File: config.mk
export PLATFORM = asap7
export DESIGN_NAME = jtag_gpio_bank
export DESIGN_NICKNAME = d
export VERILOG_FILES = /design/src/rtl/jtag_gpio_bank.sv
export SDC_FILE = /design/constraint.sdc
export NUM_CORES = 1
export LEC_CHECK = 0
export BUFFER_PORTS_ARGS = -buffer_cell BUFx2_ASAP7_75t_R
export CORE_UTILIZATION = 57
export CORNER = TC
export CTS_CLUSTER_SIZE = 25
export DETAILED_ROUTE_END_ITERATION = 10
export PLACE_DENSITY = 0.81
export RECOVER_POWER = 100
export SYNTH_ARGS = -nofsm -noshare
export SYNTH_HDL_FRONTEND = slang
export SYNTH_SLANG_ARGS = --single-unit
File: constraint.sdc
# times in ps, capacitances in fF
create_clock -name tck -period 345 [get_ports tck]
set_input_delay 17.25 -clock tck [delete_from_list [all_inputs] [get_ports tck]]
set_output_delay 17.25 -clock tck [all_outputs]
set_load 0.5 [all_outputs]
File: src/rtl/jtag_gpio_bank.sv
// jtag_gpio_bank: scan-addressed GPIO bank (OE/OUT/IN/EDGE) with op-coded updates, clocked on tck
module jtag_gpio_bank #(
    parameter int NR_GPIOS    = 8,
    parameter int SYNC_STAGES = 2
) (
    input  logic                tck,
    input  logic                reset_,
    input  logic                tdi,
    output logic                gpios_tdo,
    input  logic                capture_dr,
    input  logic                shift_dr,
    input  logic                update_dr,
    input  logic                scan_n_ir,
    input  logic                extest_ir,
    input  logic [NR_GPIOS-1:0] gpio_inputs,
    output logic [NR_GPIOS-1:0] gpio_outputs,
    output logic [NR_GPIOS-1:0] gpio_outputs_ena
);
    localparam int DW = NR_GPIOS + 2;
    logic [1:0]                            scan_sel, scan_sel_nxt;
    logic [DW-1:0]                         gpio_dr, gpio_dr_nxt;
    logic [SYNC_STAGES-1:0][NR_GPIOS-1:0]  sync_q;
    logic [NR_GPIOS-1:0]                   sync_in, sync_prev, edge_flags, edge_nxt;
    logic [NR_GPIOS-1:0]                   cap_val, clr_mask, out_nxt, oe_nxt, data;
    logic [1:0]                            op;
    logic                                  dr_act, do_cap, do_shift, do_upd;

    function automatic logic [NR_GPIOS-1:0] apply_op(input logic [NR_GPIOS-1:0] r, input logic [1:0] o,
                                                     input logic [NR_GPIOS-1:0] d);
        return o == 2'b01 ? d : o == 2'b10 ? (r | d) : o == 2'b11 ? (r & ~d) : r;
    endfunction

    assign sync_in   = sync_q[SYNC_STAGES-1];
    assign op        = gpio_dr[DW-1 -: 2];
    assign data      = gpio_dr[NR_GPIOS-1:0];
    assign dr_act    = extest_ir && !scan_n_ir;
    assign do_cap    = dr_act && capture_dr;
    assign do_shift  = dr_act && shift_dr && !capture_dr;
    assign do_upd    = dr_act && update_dr && !capture_dr && !shift_dr;
    assign gpios_tdo = scan_n_ir ? scan_sel[0] : gpio_dr[0];

    always_comb begin
        cap_val      = scan_sel == 2'd0 ? gpio_outputs_ena : scan_sel == 2'd1 ? gpio_outputs :
                       scan_sel == 2'd2 ? sync_in : edge_flags;
        scan_sel_nxt = scan_n_ir && shift_dr && !capture_dr ? {tdi, scan_sel[1]} : scan_sel;
        gpio_dr_nxt  = do_cap ? {2'b00, cap_val} : do_shift ? {tdi, gpio_dr[DW-1:1]} : gpio_dr;
        oe_nxt       = do_upd && scan_sel == 2'd0 ? apply_op(gpio_outputs_ena, op, data) : gpio_outputs_ena;
        out_nxt      = do_upd && scan_sel == 2'd1 ? apply_op(gpio_outputs, op, data) : gpio_outputs;
        clr_mask     = do_upd && scan_sel == 2'd3 && op != 2'b00 ? data : '0;
        edge_nxt     = (edge_flags & ~clr_mask) | (sync_in ^ sync_prev);
    end

    always_ff @(posedge tck) begin
        if (!reset_) begin
            scan_sel         <= '0;
            gpio_dr          <= '0;
            sync_q           <= '0;
            sync_prev        <= '0;
            edge_flags       <= '0;
            gpio_outputs     <= '0;
            gpio_outputs_ena <= '0;
        end else begin
            scan_sel         <= scan_sel_nxt;
            gpio_dr          <= gpio_dr_nxt;
            sync_q           <= {sync_q[SYNC_STAGES-2:0], gpio_inputs};
            sync_prev        <= sync_in;
            edge_flags       <= edge_nxt;
            gpio_outputs     <= out_nxt;
            gpio_outputs_ena <= oe_nxt;
        end
    end
endmodule
==> impl_summary.log, run 1 <==
[metrics] slew at the pin closest to its max-slew limit: 179 ps
[metrics] Iteration-0 DRC Markers: 54
[metrics] M3 Use GR: 0.191
[metrics] antenna cell count: 0
[metrics] wire length per cell after detailed routing: 1.92 um
[metrics] Synth Register Bits: 60
[metrics] final design instance area without fill: 46.1 sq um
[metrics] final setup violation count: 0
[metrics] number of vias per cell: 7.12
[metrics] number of design rule violations left after detail routing: 0
[metrics] Ys Warns: 1
[metrics] # IOs: 33
[metrics] Synthesized Nets: 308
[metrics] Period minus WS final: 283 ps
[metrics] Die Span X: 10.3 um
[metrics] unrepaired setup endpoints after global routing: false
[metrics] skew final: 6.61 ps
[metrics] GRT overflow: 0
[metrics] total power divided by cell area: 9300 mW/mm^2
[metrics] die outline height: 10.3 um
[metrics] via count: 2942
[metrics] number of buffers on the longest clock path: 2
[metrics] required time worst endpoint: 328 ps
[metrics] most common cell after layout, fill and taps aside: BUFx2
[metrics] post-synthesis cell type with the largest combined area: DFFHQNx1
[metrics] CTS tree: built
[metrics] wire length of the first global-routing pass: 1.26 mm
[metrics] number of post-CTS setup repair buffers: 0
[metrics] share of flip-flops with an asynchronous set or reset after synthesis: 0
[metrics] Final Net Count: 364
[metrics] leading register cell type out of synthesis: DFFHQNx1
[metrics] Max Clk Rate: 3530 MHz
[metrics] Max Cap Viol: 0
[metrics] GRT busiest layer: M2
[metrics] share of post-route cells with drive strength above 1: 0.425
[metrics] CTS H-Tree Depth: 3
[metrics] final HPWL from detailed placement: 531 um
[metrics] number of buffers added on ports: 32
[metrics] area delta synth->final: 17.1%
[metrics] clock tree root buffer cell: BUFx2
[metrics] period utilization: 0.821
[metrics] highest-count cells in the layout ignoring fill and taps: BUFx2 (66), DFFHQNx1 (60), INVx1 (36)
[metrics] number of buffers created by CTS: 9
[metrics] summed negative setup slack over all endpoints: 0 ps
[metrics] max-slew violation count: 0
[metrics] CTS resizes: 0
[metrics] post-synthesis average cell area: 0.135 sq um
[metrics] tightest slew margin relative to the limit: 0.440
[metrics] final hold violations: 0
[metrics] core region area: 66.9 sq um
[metrics] total clock sinks: 60
[metrics] share of Yosys cell area claimed by the top area cell type: 0.444
[metrics] Worst EP arrival: 266 ps
[metrics] clock-pin slew on the worst setup and hold paths: 35 ps
[metrics] result of the run: finished, final reports clean
[metrics] sequential fraction of the synthesis area: 0.444
[metrics] area of placed instances: 42.8 sq um
[metrics] routability-driven placement congestion ratio: 0.545
[metrics] overall fraction of global-route tracks in use: 0.0919
[metrics] path type of the worst min-delay path: input pin to flop
[metrics] Post-Synthesis Cells: 292
[metrics] leakage dissipation: 40.6 nW
[metrics] worst hold slack: 4.67 ps
[metrics] M2 GRT Util: 0.194
[metrics] total number of placement rows: 30
[metrics] detailed-routing iteration count for the pre-antenna-repair pass: 4
[metrics] WL final: 793 um
[metrics] path type of the worst setup path: flop to output pin
[metrics] M4 Resource Use GR: 0.0269
[metrics] number of buffers inserted for hold repair after clock tree synthesis: 16
[metrics] largest fanout on the critical path: 15
[metrics] number of distinct library cells after synthesis: 26
[metrics] CP Launch Type: flop
[metrics] later-pin clock latency in the skew report: 63 ps
[metrics] critical path capture point type: output pin
[metrics] area of the mapped netlist: 39.4 sq um
[metrics] number of antenna-violating nets in the routed design: 0
[metrics] largest cells by area after synthesis: DFFHQNx1 (44%), OA21x2 (6.5%), NOR2x1 (5.3%), AO32x1 (4.7%), AND2x2 (4.4%)
[metrics] starting density of the core: 0.589
[metrics] vias in the first global route: 2697
[metrics] largest net degree at the start of global routing: 41
[metrics] area of the die: 106 sq um
[metrics] maximum vdd drop: 2.36 mV
-- cell usage after synthesis, drive strengths merged, types with 2 or more instances --
cell type	n
AO32	16
OR3	18
BUF	14
OA21	25
AOI21	6
DFFHQN	60
AND5	2
NOR2	24
AO221	7
OR2	4
AND3	3
OA211	10
NAND2	10
XOR2	9
OR4	10
AND2	20
AO222	5
INV	36
AO21	9
-- cells by family after synthesis --
family	count (synthesis)	share of synthesized area
AO/OA/AOI/OAI	78	0.228
flip-flops	60	0.444
XOR/XNOR	9	0.0366
buffers and inverters	50	0.0677
AND/OR/NAND/NOR	95	0.224
-- metrics by stage --
step / std cells / setup WS [ps] / utilization / total power, W
after floorplan: 292 / 114 / - / 0.000266
after global placement: 375 / 72.0 / 0.640 / 0.000274
after detailed placement: 375 / 73.0 / 0.640 / 0.000275
after CTS: 407 / 69.0 / 0.683 / 0.000427
after global routing: 413 / 51.2 / 0.689 / 0.000437
final: 413 / 61.8 / 0.689 / 0.000429
-- report_power, final --
part / internal, W / switching, W / leakage [nW]
Clock: 0.0000773 / 0.0000810 / 2.13
Combinational: 0.0000273 / 0.0000239 / 25.1
Sequential: 0.000212 / 0.00000685 / 13.4
Total: 0.000317 / 0.000112 / 40.6
-- worst max-delay path: stages (launching register included) --
cell	delay, ps
DFFHQNx1	96
BUFx2	50
NAND2x1	18
OA21x2	22
BUFx2	17
-- state kept, by name, summed over array words and instances, names as in the netlist --
register / flops
edge_flags: 8
gpio_dr: 10
gpio_outputs: 8
gpio_outputs_ena: 8
scan_sel: 2
sync_in: 8
sync_prev: 8
sync_q: 8
-- cell type report --
class / instances / area, sq um
multi-input combinational: 182 / 19.2
tap: 60 / 1.75
timing repair buffer: 59 / 4.33
clock buffer: 12 / 1.41
clock inverter: 4 / 0.321
sequential: 60 / 17.5
inverter: 36 / 1.57
fill: 356 / 20.8
-- path summary, 6_finish.rpt --
path                                           end                startpoint  cells past startpoint  slack [ps]
setup / recovery                         gpios_tdo  scan_sel[0]$_SDFFE_PN0P_                      4          62
setup reg to reg  gpio_outputs_ena[5]$_SDFFE_PN0P_   gpio_dr[9]$_SDFFE_PP0P_                      4          64
hold / removal            scan_sel[1]$_SDFFE_PN0P_                       tdi                      3           5
hold reg to reg              sync_in[4]$_SDFF_PN0_      sync_q[4]$_SDFF_PN0_                      1          43
-- metal layers --
layer  wire [um]  vias up
M1             -     1144
M2           272     1540
M3           397      221
M4            93       37
M5            29        0
M6             0        0
M7             0        -
Power figures use the tool's default switching activity.
==> run 2: changes to the inputs <==
- CORE_UTILIZATION: 57 -> 53
- PLACE_DENSITY: 0.81 -> 0.8
- clock period: 345 -> 250 ps (I/O delays scaled with it)
==> impl_summary.log, run 2 (synthesis gave the netlist of run 1 again) <==
[metrics] number of antenna-violating nets in the routed design: 0
[metrics] total power divided by cell area: 13200 mW/mm^2
[metrics] CTS tree: built
[metrics] overall fraction of global-route tracks in use: 0.0894
[metrics] largest fanout on the critical path: 6
[metrics] Final Net Count: 377
[metrics] Die Span X: 10.6 um
[metrics] number of buffers added on ports: 32
[metrics] endpoint of the lowest-slack register-to-register path: gpio_outputs[7]$_SDFFE_PN0P_
[metrics] Period minus WS final: 243 ps
[metrics] amount of wire on M4 after detailed routing: 82 um
[metrics] CP Launch Type: flop
[metrics] Worst EP arrival: 306 ps
[metrics] vias in the first global route: 2662
[metrics] max-slew violation count: 0
[metrics] later-pin clock latency in the skew report: 64 ps
[metrics] critical path capture point type: flop
[metrics] total number of placement rows: 31
[metrics] largest net degree at the start of global routing: 41
[metrics] final HPWL from detailed placement: 545 um
[metrics] routability-driven placement congestion ratio: 0.584
[metrics] summed negative setup slack over all endpoints: 0 ps
[metrics] count of cells along the worst register-to-register path: 5
[metrics] final setup violation count: 0
[metrics] Iteration-0 DRC Markers: 53
[metrics] period utilization: 0.972
[metrics] number of buffers created by CTS: 9
[metrics] wire length per cell after detailed routing: 1.85 um
[metrics] power after layout: 0.000630 W
[metrics] Max Clk Rate: 4120 MHz
[metrics] clock tree root buffer cell: BUFx2
[metrics] number of design rule violations left after detail routing: 0
[metrics] area delta synth->final: 20.8%
[metrics] # IOs: 33
[metrics] flip-flop count of the largest register after layout: 10
[metrics] number of vias per cell: 6.74
[metrics] tightest slew margin relative to the limit: 0.544
[metrics] wire length of the first global-routing pass: 1.24 mm
[metrics] leakage dissipation: 43.3 nW
[metrics] highest-count cells in the layout ignoring fill and taps: BUFx2 (72), DFFHQNx1 (59), INVx1 (36)
[metrics] die outline height: 10.6 um
[metrics] slew at the pin closest to its max-slew limit: 146 ps
[metrics] path type of the worst min-delay path: input pin to flop
[metrics] number of placed cells counting well taps: 385
[metrics] Top reg by flops: gpio_dr
[metrics] most common cell after layout, fill and taps aside: BUFx2
[metrics] M2 WL: 295 um
[metrics] CTS H-Tree Depth: 3
[metrics] via count: 2883
[metrics] final design instance area without fill: 47.6 sq um
[metrics] startpoint of the tightest hold check path: extest_ir
[metrics] total clock sinks: 60
[metrics] Max Cap Viol: 0
[metrics] unrepaired setup endpoints after global routing: false
[metrics] result of the run: finished, final reports clean
[metrics] GRT overflow: 0
[metrics] antenna cell count: 0
[metrics] area of placed instances: 43.6 sq um
[metrics] skew final: 6.45 ps
[metrics] final cell count without fillers: 428
[metrics] final hold violations: 0
[metrics] core region area: 71.9 sq um
[metrics] starting density of the core: 0.548
[metrics] number of buffers on the longest clock path: 2
[metrics] maximum vdd drop: 4.26 mV
[metrics] Reg2Reg Launch Point: gpio_dr[9]$_SDFFE_PP0P_
[metrics] path type of the worst setup path: flop to flop
[metrics] WL final: 790 um
[metrics] end point of the worst hold path: gpio_dr[3]$_SDFFE_PN0P_
[metrics] clock-pin slew on the worst setup and hold paths: 36 ps
[metrics] number of cells on the worst hold path: 3
[metrics] detailed-routing iteration count for the pre-antenna-repair pass: 3
[metrics] share of post-route cells with drive strength above 1: 0.448
[metrics] DR WL M3: 387 um
[metrics] area of the die: 113 sq um
[metrics] reg-to-reg slack, setup: 7 ps
[metrics] required time worst endpoint: 313 ps
[run 2: cell count changes in the layout (fill, tap and decap cells not counted), sizes merged]
cell / delta
BUF: +14
INV: -1
[run 2: critical path, stage by stage (launching register included)]
cell and delay, ps:
DFFHQNx1 58, AND2x2 26, OR5x1 57, BUFx3 29
OR4x1 39, AO32x1 32
[run 2: area by class of cell]
type                       count  area, sq um
clock buffer                  13         1.81
clock inverter                 3        0.248
fill                         382         24.3
inverter                      36         1.57
multi-input combinational    182         19.2
sequential                    60         17.5
tap                           62         1.81
timing repair buffer          72         5.39
[run 2: repair_timing]
action | 4_1_cts | 5_1_grt
hold buffers | 24 | 1
hold endpoints to repair | 8 | 2
setup endpoints to repair | 0 | 1
gates resized for setup | 0 | 1
setup buffers | 0 | 2
[run 2: worst max path at each step]
stage,startpoint,to,slack (ps),cells after the start
after CTS,scan_sel[0]$_SDFFE_PN0P_,gpios_tdo,2,4
after floorplan,gpio_dr[9]$_SDFFE_PP0P_,gpio_outputs_ena[0]$_SDFFE_PN0P_,19,5
after global placement,gpio_dr[9]$_SDFFE_PP0P_,gpio_outputs[7]$_SDFFE_PN0P_,14,5
after detailed placement,gpio_dr[9]$_SDFFE_PP0P_,gpio_outputs[7]$_SDFFE_PN0P_,12,5
final,gpio_dr[9]$_SDFFE_PP0P_,gpio_outputs[7]$_SDFFE_PN0P_,7,5
after global routing,gpio_dr[9]$_SDFFE_PP0P_,gpio_outputs[7]$_SDFFE_PN0P_,2,5
[run 2: power breakdown]
part	switching (W)	total, W	internal [W]	leakage [nW]
sequential	0.00000889	0.000302	0.000293	13.4
clock	0.000112	0.000254	0.000141	2.70
combinational	0.0000341	0.0000742	0.0000400	27.1
total	0.000155	0.000630	0.000474	43.3
[run 2: metrics by stage]
stage | worst slack (ps) | utilization | hold WS (ps)
3_5_place_dp | 11.8 | 0.607 | 35.4
4_1_cts | 2.08 | 0.660 | 0.850
6_report | 7.09 | 0.662 | 2.90
5_1_grt | 1.85 | 0.662 | 3.58
2_1_floorplan | 18.9 | - | 18.5
3_3_place_gp | 14.1 | 0.607 | 35.2
[run 2: layer usage]
layer,share of wire,up-vias,track usage
M1,-,1170,-
M2,0.37,1503,0.190
M3,0.49,184,0.179
M4,0.10,26,0.0366
M5,0.032,0,0.0298
M6,0,0,0
M7,0,-,0
==> run 3: changes to the inputs <==
- CELL_PAD_IN_SITES_DETAIL_PLACEMENT: unset -> 1
- CELL_PAD_IN_SITES_GLOBAL_PLACEMENT: unset -> 2
- CORE_UTILIZATION: 53 -> 35
- CTS_CLUSTER_SIZE: 25 -> 10
- PLACE_DENSITY: 0.8 -> 0.79
==> impl_summary.log, run 3 (synthesis gave the netlist of run 1 again) <==
[metrics] flip-flop count of the largest register after layout: 10
[metrics] wire length per cell after detailed routing: 2.04 um
[metrics] Max Cap Viol: 0
[metrics] routability-driven placement congestion ratio: 0.572
[metrics] GRT busiest layer: M2
[metrics] highest-count cells in the layout ignoring fill and taps: BUFx2 (75), DFFHQNx1 (59), INVx1 (36)
[metrics] starting density of the core: 0.365
[metrics] share of post-route cells with drive strength above 1: 0.447
[metrics] antenna cell count: 0
[metrics] CP Launch Type: flop
[metrics] final setup violation count: 0
[metrics] overall fraction of global-route tracks in use: 0.0713
[metrics] clock tree root buffer cell: BUFx2
[metrics] buffers and inverters on the worst path: 1
[metrics] slew at the pin closest to its max-slew limit: 134 ps
[metrics] number of buffers on the longest clock path: 2
[metrics] skew final: 6.64 ps
[metrics] GRT overflow: 0
[metrics] number of vias per cell: 6.58
[metrics] slowest stage cell on the critical path: DFFHQNx1
[metrics] endpoint of the lowest-slack register-to-register path: gpio_outputs[0]$_SDFFE_PN0P_
[metrics] final hold violations: 0
[metrics] period utilization: 0.967
[metrics] capturing instance or port of the critical path: gpio_outputs[0]$_SDFFE_PN0P_
[metrics] Critical Path, Cell by Cell: AND2x2, OR5x1, BUFx2, OR4x1, AO32x1
[metrics] unrepaired setup endpoints after global routing: false
[metrics] count of cells along the worst register-to-register path: 5
[metrics] startpoint of the worst setup timing path: gpio_dr[8]$_SDFFE_PP0P_
[metrics] result of the run: finished, final reports clean
[metrics] maximum vdd drop: 4.92 mV
[metrics] number of design rule violations left after detail routing: 0
[metrics] tightest slew margin relative to the limit: 0.580
[metrics] vias in the first global route: 2898
[metrics] WL final: 899 um
[metrics] area delta synth->final: 20.9%
[metrics] final-layout fill cell count: 689
[metrics] M3 Use GR: 0.142
[metrics] number of antenna-violating nets in the routed design: 0
[metrics] path type of the worst setup path: flop to flop
[metrics] Top reg by flops: gpio_dr
[metrics] max-slew violation count: 0
[metrics] CTS H-Tree Depth: 3
[metrics] reg-to-reg slack, setup: 8 ps
[metrics] clock-pin slew on the worst setup and hold paths: 33 ps
[metrics] Max Clk Rate: 4140 MHz
[metrics] final design instance area without fill: 47.6 sq um
[metrics] total power divided by cell area: 12800 mW/mm^2
[metrics] detailed-routing iteration count for the pre-antenna-repair pass: 4
[metrics] Iteration-0 DRC Markers: 88
[metrics] largest fanout on the critical path: 6
[metrics] area of the die: 159 sq um
[metrics] critical path's top delay family: simple AND/OR/NAND/NOR gates
[metrics] largest stage delay on the critical path: 58 ps
[metrics] final HPWL from detailed placement: 633 um
[metrics] wire length of the first global-routing pass: 1.44 mm
[metrics] Period minus WS final: 242 ps
[metrics] later-pin clock latency in the skew report: 65 ps
[metrics] core region area: 108 sq um
[metrics] M2 GRT Util: 0.161
[metrics] largest net degree at the start of global routing: 41
[metrics] Worst EP arrival: 302 ps
[metrics] most common cell after layout, fill and taps aside: BUFx2
[metrics] critical path capture point type: flop
[metrics] leakage dissipation: 42.5 nW
[metrics] number of logic stages on the critical path including buffering: 5
[metrics] number of buffers created by CTS: 9
[metrics] M4 Resource Use GR: 0.0239
[metrics] path type of the worst min-delay path: input pin to flop
[metrics] power after layout: 0.000610 W
[metrics] area of placed instances: 44.1 sq um
[metrics] Die Span X: 12.6 um
[metrics] Final Net Count: 376
[metrics] CTS tree: built
[metrics] required time worst endpoint: 311 ps
[metrics] # IOs: 33
[metrics] summed negative setup slack over all endpoints: 0 ps
[metrics] die outline height: 12.6 um
[metrics] number of buffers added on ports: 32
[metrics] via count: 2902
[metrics] total clock sinks: 60
[metrics] total number of placement rows: 38
[metrics] Reg2Reg Launch Point: gpio_dr[8]$_SDFFE_PP0P_
run 3: repair_timing:
item | CTS | global route
endpoints found under the hold margin | 8 | 2
setup buffers | 0 | 1
gates resized for setup | 0 | 1
hold buffers | 24 | 1
setup endpoints to repair | 0 | 1
run 3: worst register-to-register path: stages, from the launching register on:
cell,delay (ps)
DFFHQNx1,58
AND2x2,25
OR5x1,55
BUFx2,32
OR4x1,39
AO32x1,31
run 3: through the flow:
| step | util | instances | hold WS, ps | setup slack, ps |
|---|---|---|---|---|
| 2_1_floorplan | - | 292 | 18.5 | 18.9 |
| 3_3_place_gp | 0.408 | 399 | 35.0 | 17.9 |
| 3_5_place_dp | 0.408 | 399 | 35.3 | 15.9 |
| 4_1_cts | 0.442 | 439 | 0.886 | 4.66 |
| 5_1_grt | 0.441 | 441 | 4.92 | 1.17 |
| 6_report | 0.441 | 441 | 7.64 | 8.24 |
run 3: cell type report:
| class | instances | area, sq um | area share |
|---|---|---|---|
| clock buffer | 13 | 1.57 | 0.0330 |
| tap | 76 | 2.22 | 0.0465 |
| multi-input combinational | 182 | 19.2 | 0.404 |
| sequential | 60 | 17.5 | 0.368 |
| clock inverter | 3 | 0.277 | 0.00581 |
| inverter | 36 | 1.57 | 0.0330 |
| timing repair buffer | 71 | 5.26 | 0.110 |
run 3: worst min-delay path by stage:
stage | cells past startpoint | from | endpoint
after floorplan | 1 | gpio_inputs[0] | sync_q[0]$_SDFF_PN0_
after global placement | 2 | gpio_inputs[3] | sync_q[3]$_SDFF_PN0_
after detailed placement | 2 | gpio_inputs[3] | sync_q[3]$_SDFF_PN0_
after CTS | 3 | tdi | scan_sel[1]$_SDFFE_PN0P_
after global routing | 3 | shift_dr | scan_sel[1]$_SDFFE_PN0P_
final | 3 | shift_dr | scan_sel[0]$_SDFFE_PN0P_
run 3: routing by layer:
metal  part of all wire  up-vias  wire length, um
M1                    -     1168                -
M2                 0.41     1587              367
M4                0.070       29               63
M7                    0        -                0
M5                0.028        0               25
M3                 0.49      118              443
M6                    0        0                0
run 3: power breakdown:
group	switching [W]	internal (W)
sequential	0.00000894	0.000293
combinational	0.0000346	0.0000397
clock	0.000115	0.000119
